File: src/rtl/gtx_rx_align_pkg.sv
`default_nettype none
// ============================================================================
// Package   : gtx_pkg
// Purpose   : Shared types and constants for the GTX receive byte aligner.
//             Holds the alignment FSM state encoding, the K28.5 comma byte
//             and the width of the errored-word counter.
// Ports     : none (package)
// Revision  : 1.0 - initial release
// ============================================================================
package gtx_pkg;

  // Alignment FSM states.
  typedef enum logic [1:0] {
    HUNT   = 2'd0,
    VERIFY = 2'd1,
    LOCKED = 2'd2
  } state_e;

  // K28.5 comma byte as seen on rxdata when rxcharisk is set.
  localparam logic [7:0] K28_5 = 8'hBC;

  // Width of the saturating errored-word counter.
  localparam int ERR_CNT_W = 16;

endpackage : gtx_pkg
`default_nettype wire

File: src/rtl/gtx_rx_align.sv
`default_nettype none
// ============================================================================
// Module    : gtx_rx_align
// Purpose   : Comma-based byte aligner for a 2-byte GTX receive path. Hunts
//             for K28.5 in either byte lane, verifies LOCK_CNT consecutive
//             same-lane commas, then forwards byte-realigned words. Lock is
//             dropped after LOSS_CNT consecutive bad words.
// Ports     : clk_i          - rxusrclk2, single clock
//             rst_n_i        - synchronous active-low reset
//             ctrl_i[1:0]    - rxcharisk, bit n qualifies byte n
//             data_i[15:0]   - rxdata
//             disperr_i[1:0] - per-byte disparity error
//             notintable_i   - per-byte not-in-table error
//             ctrl_o/data_o  - aligned word (zero while not locked)
//             valid_o        - aligned word valid (lock held)
//             locked_o       - FSM is in LOCKED
//             err_cnt_o      - saturating errored-word count while locked
// Config    : GTX_RX_ALIGN_ERR_CNT_EN - when defined, err_cnt_o counts;
//             otherwise err_cnt_o is tied to zero.
// Revision  : 1.0 - initial release
// ============================================================================
module gtx_rx_align
  import gtx_pkg::*;
#(
  parameter logic [7:0] COMMA    = K28_5,
  parameter int         LOCK_CNT = 4,
  parameter int         LOSS_CNT = 4
) (
  input  wire logic                 clk_i,
  input  wire logic                 rst_n_i,
  input  wire logic [1:0]           ctrl_i,
  input  wire logic [15:0]          data_i,
  input  wire logic [1:0]           disperr_i,
  input  wire logic [1:0]           notintable_i,
  output logic      [1:0]           ctrl_o,
  output logic      [15:0]          data_o,
  output logic                      valid_o,
  output logic                      locked_o,
  output logic      [ERR_CNT_W-1:0] err_cnt_o
);

  localparam logic [3:0] LOCK_CNT_C = 4'(LOCK_CNT);
  localparam logic [3:0] LOSS_CNT_C = 4'(LOSS_CNT);

  state_e      state_q, state_d;
  logic        offset_q, offset_d;
  logic [3:0]  good_q, good_d;
  logic [3:0]  bad_q, bad_d;
  logic [15:0] prev_data_q;
  logic [1:0]  prev_ctrl_q;
  logic [15:0] data_q;
  logic [1:0]  ctrl_q;
  logic        valid_q;

  logic        hit_lo;
  logic        hit_hi;
  logic        hit;
  logic        hit_off;
  logic        word_err;
  logic        wrong_comma;
  logic [15:0] align_data;
  logic [1:0]  align_ctrl;

  assign hit_lo      = ctrl_i[0] && (data_i[7:0]  == COMMA);
  assign hit_hi      = ctrl_i[1] && (data_i[15:8] == COMMA);
  assign hit         = hit_lo || hit_hi;
  // A comma in both lanes resolves to the low lane.
  assign hit_off     = !hit_lo;
  assign word_err    = |{disperr_i, notintable_i};
  assign wrong_comma = hit && (hit_off != offset_q);

  // ---------------------------------------------------------------------------
  // Alignment FSM: next state / counters
  // ---------------------------------------------------------------------------
  always_comb begin
    state_d  = state_q;
    offset_d = offset_q;
    good_d   = good_q;
    bad_d    = bad_q;
    unique case (state_q)
      HUNT: begin
        good_d = 4'd0;
        bad_d  = 4'd0;
        if (hit) begin
          offset_d = hit_off;
          good_d   = 4'd1;
          state_d  = (LOCK_CNT_C == 4'd1) ? LOCKED : VERIFY;
        end
      end
      VERIFY: begin
        if (word_err || wrong_comma) begin
          good_d  = 4'd0;
          state_d = HUNT;
        end else if (hit) begin
          good_d = good_q + 4'd1;
          if ((good_q + 4'd1) >= LOCK_CNT_C) begin
            state_d = LOCKED;
          end
        end
      end
      LOCKED: begin
        if (word_err || wrong_comma) begin
          bad_d = bad_q + 4'd1;
          // Loss is declared in the same cycle the limit is reached.
          if ((bad_q + 4'd1) >= LOSS_CNT_C) begin
            bad_d   = 4'd0;
            good_d  = 4'd0;
            state_d = HUNT;
          end
        end else begin
          bad_d = 4'd0;
        end
      end
      default: begin
        state_d = HUNT;
      end
    endcase
  end

  // ---------------------------------------------------------------------------
  // Byte realignment. offset_d is used so the word captured on the lock edge
  // already uses the lane just latched (relevant when LOCK_CNT == 1).
  // Offset 1 takes the low byte of this word as the new high byte and the
  // high byte of the previous word as the new low byte.
  // ---------------------------------------------------------------------------
  always_comb begin
    align_data = data_i;
    align_ctrl = ctrl_i;
    if (offset_d) begin
      align_data = {data_i[7:0], prev_data_q[15:8]};
      align_ctrl = {ctrl_i[0], prev_ctrl_q[1]};
    end
  end

  always_ff @(posedge clk_i) begin
    if (!rst_n_i) begin
      state_q     <= HUNT;
      offset_q    <= 1'b0;
      good_q      <= 4'd0;
      bad_q       <= 4'd0;
      prev_data_q <= 16'h0000;
      prev_ctrl_q <= 2'b00;
      data_q      <= 16'h0000;
      ctrl_q      <= 2'b00;
      valid_q     <= 1'b0;
    end else begin
      state_q     <= state_d;
      offset_q    <= offset_d;
      good_q      <= good_d;
      bad_q       <= bad_d;
      prev_data_q <= data_i;
      prev_ctrl_q <= ctrl_i;
      // Output word and valid follow the state being entered so that
      // valid_o, locked_o and data_o change on the same edge.
      if (state_d == LOCKED) begin
        data_q  <= align_data;
        ctrl_q  <= align_ctrl;
        valid_q <= 1'b1;
      end else begin
        data_q  <= 16'h0000;
        ctrl_q  <= 2'b00;
        valid_q <= 1'b0;
      end
    end
  end

  assign data_o   = data_q;
  assign ctrl_o   = ctrl_q;
  assign valid_o  = valid_q;
  assign locked_o = (state_q == LOCKED);

  // ---------------------------------------------------------------------------
  // Errored-word counter (optional)
  // ---------------------------------------------------------------------------
`ifdef GTX_RX_ALIGN_ERR_CNT_EN
  logic [ERR_CNT_W-1:0] err_cnt_q;

  always_ff @(posedge clk_i) begin
    if (!rst_n_i) begin
      err_cnt_q <= '0;
    end else if ((state_q == LOCKED) && word_err &&
                 (err_cnt_q != {ERR_CNT_W{1'b1}})) begin
      err_cnt_q <= err_cnt_q + ERR_CNT_W'(1);
    end
  end

  assign err_cnt_o = err_cnt_q;
`else
  assign err_cnt_o = '0;
`endif

endmodule : gtx_rx_align
`default_nettype wire

File: config.mk
export PLATFORM = ihp-sg13g2
export DESIGN_NAME = gtx_rx_align
export DESIGN_NICKNAME = d
export VERILOG_FILES = /design/src/rtl/gtx_rx_align_pkg.sv /design/src/rtl/gtx_rx_align.sv
export SDC_FILE = /design/constraint.sdc
export NUM_CORES = 1
export LEC_CHECK = 0
export BUFFER_PORTS_ARGS = -buffer_cell sg13g2_buf_4
export CAP_MARGIN = 25
export CORE_UTILIZATION = 35
export DETAILED_ROUTE_END_ITERATION = 6
export HOLD_SLACK_MARGIN = 0.15
export MAX_ROUTING_LAYER = Metal4
export SKIP_LAST_GASP = 1
export SLEW_MARGIN = 20
export SYNTH_ARGS = -nofsm -noshare
export SYNTH_HDL_FRONTEND = slang
export SYNTH_SLANG_ARGS = --single-unit
File: constraint.sdc
create_clock -name clk_i -period 1.6 [get_ports clk_i]
set_clock_uncertainty 0.05 [all_clocks]
set_input_delay 0.32 -clock clk_i [delete_from_list [all_inputs] [get_ports clk_i]]
set_output_delay 0.32 -clock clk_i [all_outputs]
set_load 0.01 [all_outputs]
==> run metrics, run 1 <==
status=complete, no violations; largest net degree at the start of global routing=9; worst r2r src=offset_q$_SDFF_PN0_; Worst Reg-to-Reg Cells=8; Hold Crit Start=data_i[10]; Lkg Pwr=around 0.34 uW; share of cells above drive strength 1=between 20% and 30%; crit share post-route=between 90 and 100%; Max FO, Critical Path=5; ANT cells=0; vias in the first global route=1852; largest family of logic cells by synthesized area=simple AND/OR/NAND/NOR gates; Worst Hold Path EP=prev_data_q[10]$_SDFF_PN0_; GRT busiest layer=Metal2; DRC=0; CTS Hold Bufs=0; 1st-iter DRT viols=roughly 120; Worst-path clk slew=~0.04 ns; core area=slightly below 10000 um^2; CP Capture Type=flip-flop; Sink Count=36; PostCTS Resize Cnt=0; Metal3 usage=about 8.7%; Routed Antenna Nets=0; worst skew pair latency=roughly 0.23 ns; Hold Crit Class=in2reg; Post-Syn Area per Cell=approximately 16 um^2; Final min period=~1.5 ns; GRT Total Usage=8.08%; Worst Setup Path Type=reg2reg; global-route wire length before repair=about 12000 um; reg-to-reg slack, setup=0.14 ns; GRT Metal4 Usage=0%; post-synthesis compound-gate area fraction=a little over a tenth; Final Hold Viols=0; htree depth=3; DIE WIDTH=about 140 um; Initial Util=36.1%; XOR/XNOR Fraction of Synth Area=0%; gp weighted congestion=between 0.6 and 0.7; Relative slew margins=88.8%; CTS Buffer Depth=2; IO buf count=between 40 and 50; die area=18500 um^2; max_cap viols=0; Layout area overhead=35.5%; final setup fails=0; mux cell area share after synthesis=about 3.1%; drt first pass iters=4; CTS tree=built; Achievable Freq=about 690 MHz; initial antenna violation count=0; # rows=26; nets=358; RSZ-0062 raised after global routing=no; hold path depth=2; gr ovfl total=0; Pwr Density=approximately 370 nW/um^2; average wire per standard cell=about 22 um; Filler Cell Count=600; max-fanout violation count=0; Seq/Total Area, Yosys=49.5%; Startpoint Class=flip-flop; final slew viol count=0; clock root buffer=buf_4; critical path data arrival time=about 1.5 ns; # IOs=60; Num CTS Buffers=9; flops & latches, synth=36; drt total wl=~7400 um; Tapcells=0; post-DR vias/cell=5.43; VDD IR max=0.00679 V; chip height=about 140 um; worst slew pin tran=0.280 ns; final hold slack=just under 0.2 ns; total number of vias=1824; Mapped Cells=roughly 220; Synth warnings=1; HPWL Detailed=around 6000 um; post-synthesis cell type count=34; synthesized area=~3600 um^2; reg2reg end=good_q[3]$_SDFFE_PN0P_; post-CTS setup buffer count=0; post-synthesis simple-gate area fraction=between 20% and 30%; Layout Utilization=between 40% and 50%; GR Util Metal2=roughly 15%; Worst Path Required=1.66 ns
-- kinds of logic after synthesis --
logic type,after synthesis
flops,36
buf+inv,37
compound gates,38
mux,6
other cells,2
simple gates,102
-- layout make-up --
class / count / area, um^2 / share of cell area [%]
Multi-Input combinational cell: 146 / 1500 / 31.1
Sequential cell: 36 / 1760 / 36.5
Clock inverter: 4 / 21.8 / 0.451
Timing Repair Buffer: 77 / 965 / 20.0
Tie cell: 52 / 377 / 7.81
Clock buffer: 9 / 131 / 2.70
Inverter: 12 / 67.1 / 1.39
-- synthesized netlist by cell type --
cell	n	area, um^2
nor4_2	3	65.3
and4_1	1	14.5
mux2_1	6	109
buf_4	2	29.0
nand2b_1	4	36.3
a21oi_1	11	99.8
nand2_1	11	79.8
or2_2	1	10.9
and2_1	11	99.8
nand2b_2	1	14.5
a22oi_1	6	65.1
a221oi_1	5	72.6
nor2_1	11	79.8
nor2_2	2	21.8
or4_1	5	72.6
nor4_1	1	10.9
dfrbpq_1	36	1760
buf_8	1	23.6
nor2b_1	14	127
o21ai_1	15	136
buf_1	21	152
nand3_1	4	36.3
nand4_1	1	10.9
or3_1	1	12.7
nor3_1	18	163
inv_1	11	59.9
tiehi	1	7.26
and3_1	1	12.7
tielo	1	7.26
inv_2	1	7.26
a21oi_2	1	14.5
nand3b_1	8	102
buf_2	1	9.07
or2_1	4	36.3
-- power breakdown --
part | switching (uW) | internal (uW)
Sequential | 2.17 | 1230
Clock | 212 | 213
Combinational | 61.4 | 55.1
-- state kept, by name, indices dropped and copies added (netlist names) --
| register | count |
|---|---|
| data_o | 16 |
| prev_data_q | 8 |
| good_q | 4 |
| bad_q | 2 |
| ctrl_o | 2 |
| offset_q | 1 |
| prev_ctrl_q | 1 |
| state_q | 1 |
| valid_o | 1 |
-- metal layers --
layer | part of all wire (%) | wire length (um) | vias to the layer above
Metal1 | - | - | 961
Metal5 | 0 | 0 | -
Metal4 | 3.1 | 228 | 0
Metal3 | 43 | 3180 | 40
Metal2 | 54 | 4040 | 823
-- critical path, cell delays in order (launching register included) --
cell and delay (ns):
dfrbpq_1 0.26, nand4_1 0.12, nor4_1 0.15, buf_2 0.13, or2_2 0.08, o21ai_1 0.08
a221oi_1 0.25, buf_1 0.15, o21ai_1 0.08
-- worst max path at each step --
stage | slack [ns] | depth (start not counted) | endpoint | from
after global placement | 0.02 | 7 | data_o[4]$_SDFF_PN0_ | data_i[8]
final | 0.14 | 8 | good_q[3]$_SDFFE_PN0P_ | offset_q$_SDFF_PN0_
after detailed placement | -0.02 | 9 | good_q[2]$_SDFFE_PN0P_ | data_i[1]
after floorplan | 0.07 | 6 | good_q[0]$_SDFFE_PN0P_ | data_i[9]
after global routing | 0.02 | 8 | good_q[1]$_SDFFE_PN0P_ | offset_q$_SDFF_PN0_
after CTS | 0.12 | 8 | good_q[2]$_SDFFE_PN0P_ | offset_q$_SDFF_PN0_
-- layout by cell type (no fill, tap or decap), types with 8 or more instances in the layout --
cell	synthesis	layout
tiehi	1	36
nand3b_1	8	8
tielo	1	16
nor3_1	18	18
nand2_1	11	11
nor2b_1	14	14
buf_4	2	52
a21oi_1	11	11
dfrbpq_1	36	36
nor2_1	11	11
and2_1	11	11
inv_1	11	15
buf_1	21	26
o21ai_1	15	15
-- stage by stage --
step           area [um^2]  worst slack, ns  TNS, ns  total power, uW  instances
3_5_place_dp          4680          -0.0224  -0.0676             1350        323
3_3_place_gp          4680           0.0242        0             1350        323
6_report              4830            0.143        0             1770        336
4_1_cts               4830            0.115        0             1780        336
2_1_floorplan         3930           0.0711        0             1310        271
5_1_grt               4830           0.0183        0             1840        336
Note: power is estimated with default switching activity, not from simulation.
==> run 2, diff against run 1 <==
--- a/config.mk
+++ b/config.mk
@@ -7,10 +7,13 @@
 export LEC_CHECK = 0
 export BUFFER_PORTS_ARGS = -buffer_cell sg13g2_buf_4
 export CAP_MARGIN = 25
-export CORE_UTILIZATION = 35
+export CORE_ASPECT_RATIO = 0.75
+export CORE_UTILIZATION = 48
 export DETAILED_ROUTE_END_ITERATION = 6
 export HOLD_SLACK_MARGIN = 0.15
 export MAX_ROUTING_LAYER = Metal4
+export PLACE_DENSITY = 0.78
+export SKIP_CTS_REPAIR_TIMING = 1
 export SKIP_LAST_GASP = 1
 export SLEW_MARGIN = 20
 export SYNTH_ARGS = -nofsm -noshare
==> run metrics, run 2 (synthesized netlist as in run 1, its figures left out) <==
status=complete, no violations; worst setup margin=0.227 ns (+0.0838 ns); 1st-iter DRT viols=105 (-15%); clock share of power=24.0% (about the same); clock root buffer=buf_4; ANT cells=0 (unchanged); Routed Antenna Nets=0 (unchanged); Worst-path clk slew=0.04 ns (about the same); Final Hold Viols=0 (unchanged); drt first pass iters=4 (unchanged); crit share post-route=85.8% (-5.2 points); final hold slack=0.205 ns (+0.00707 ns); CP max stage cell=dfrbpq_1; Lkg Pwr=0.171 uW (-49%); total number of vias=1731 (-5.1%); # rows=19 (-27%); IO buf count=43 (unchanged); drt total wl=7330 um (-1.5%); Num CTS Buffers=9 (unchanged); Largest stage delay, worst path=0.25 ns (about the same); htree depth=3 (unchanged); Worst Reg-to-Reg Cells=7 (-1); HPWL Detailed=6020 um (-0.11%); CTS tree=built; Layout Utilization=66.4% (+17 points); DIE WIDTH=134 um (-1.0%); Sink Count=36 (unchanged); Relative slew margins=90.4% (+1.6 points); vias in the first global route=1896 (+2.4%); Startpoint Class=flip-flop; Logic pwr share=6.3% (-0.3 points); hold path depth=2 (unchanged); crit path cell chain=nand4_1 > nor4_1 > or2_2 > o21ai_1 > a221oi_1 > buf_1 > o21ai_1; Max FO, Critical Path=5 (unchanged); CTS Buffer Depth=2 (unchanged); worst slew pin tran=0.240 ns (-0.0397 ns); max_cap viols=0 (unchanged); P_int=1490 uW (-0.26%); Filler Cell Count=385 (-36%); worst skew pair latency=0.23 ns (about the same); Hold Crit Class=in2reg; Final min period=1.37 ns (-0.0837 ns); nets=354 (-1.1%); Pwr Density=374 nW/um^2 (+2.0%); Flop pwr share=69.7% (+0.3 points); Net Sw Power=271 uW (-1.3%); Tapcells=0 (unchanged); Setup TNS=0 ns (unchanged); largest net degree at the start of global routing=9 (unchanged); # IOs=60 (unchanged); GRT Total Usage=10.3% (+2.2 points); final instance area=4710 um^2 (-2.4%); most used cell, CP=o21ai_1; core area=7100 um^2 (-28%); max-fanout violation count=0 (unchanged); chip height=110 um (-19%); critical path data arrival time=1.43 ns (-0.09 ns); Layout area overhead=32.3%; CP Capture Type=flip-flop; Worst Setup Path Type=reg2reg; RSZ-0062 raised after global routing=no; final slew viol count=0 (unchanged); Area after DPL=4560 um^2 (-2.5%); Metal3 Wirelength=3250 um (+2.4%); post-DR vias/cell=5.21 (-4.0%); gp weighted congestion=0.632 (-2.2%); global-route wire length before repair=12000 um (+3.4%); Setup WS pre-CTS=0.0192 ns (+0.0416 ns); Achievable Freq=728 MHz (+6.1%); DRC=0 (unchanged); DR WL Metal4=192 um (-16%); share of cells above drive strength 1=19.6% (-0.96 points); VDD IR max=0.00311 V (-54%); commonest non-fill, non-tap cells in the layout=52 x buf_4, 36 x dfrbpq_1, 36 x tiehi; max reg flops=16 (unchanged); die area=14700 um^2 (-20%); initial antenna violation count=0 (unchanged); Metal2 Wirelength=3880 um (-3.8%); gr ovfl total=0 (unchanged); Sw Ratio=15.4% (-0.14 points); Worst Path Required=1.66 ns (about the same); average wire per standard cell=22.1 um (-0.32%); final setup fails=0 (unchanged); commonest non-fill, non-tap cell in the layout=buf_4; Initial Util=50.2% (+14 points)
## run 2: changes by cell type in the layout (fill, tap and decap cells not counted), sizes merged
cell and change:
buf -4
## run 2: critical path, delay by kind of cell (launching register included)
kind / cells / cell delay, ns
buffers and inverters: 1 / 0.15
AO/OA/AOI/OAI: 3 / 0.36
flip-flops: 1 / 0.25
AND/OR/NAND/NOR: 3 / 0.46
## run 2: power groups by stage
stage	combinational, uW	clock [uW]	sequential [uW]
after global placement	106	0	1240
after global routing	125	479	1230
after detailed placement	108	0	1240
final	112	422	1230
after floorplan	65.3	0	1240
after CTS	108	435	1230
## run 2: final timing paths
kind / start / endpoint / slack (ns)
worst min register to register: prev_data_q[9]$_SDFF_PN0_ / data_o[1]$_SDFF_PN0_ / 0.27
worst min-delay path: ctrl_i[1] / prev_ctrl_q[1]$_SDFF_PN0_ / 0.21
worst max register to register: offset_q$_SDFF_PN0_ / good_q[2]$_SDFFE_PN0P_ / 0.23
worst max-delay path: offset_q$_SDFF_PN0_ / good_q[2]$_SDFFE_PN0P_ / 0.23
## run 2: area by class of cell
type | instances | area (um^2) | share of cell area [%]
sequential | 36 | 1760 | 37.4
clock buffer | 9 | 131 | 2.77
multi-input combinational | 146 | 1500 | 31.9
clock inverter | 4 | 21.8 | 0.462
inverter | 12 | 67.1 | 1.42
tie | 52 | 377 | 8.01
timing repair buffer | 73 | 849 | 18.0
## run 2: per-stage QoR
stage,cells,total power [uW]
2_1_floorplan,271,1310
3_3_place_gp,319,1350
3_5_place_dp,319,1350
4_1_cts,332,1770
5_1_grt,332,1830
6_report,332,1760
## run 2: layer usage
| metal | up-vias | track usage (%) | share of wire, % |
|---|---|---|---|
| Metal1 | 946 | - | - |
| Metal2 | 742 | 18.3 | 53 |
| Metal3 | 43 | 11.8 | 44 |
| Metal4 | 0 | 0.251 | 2.6 |
| Metal5 | - | - | 0 |
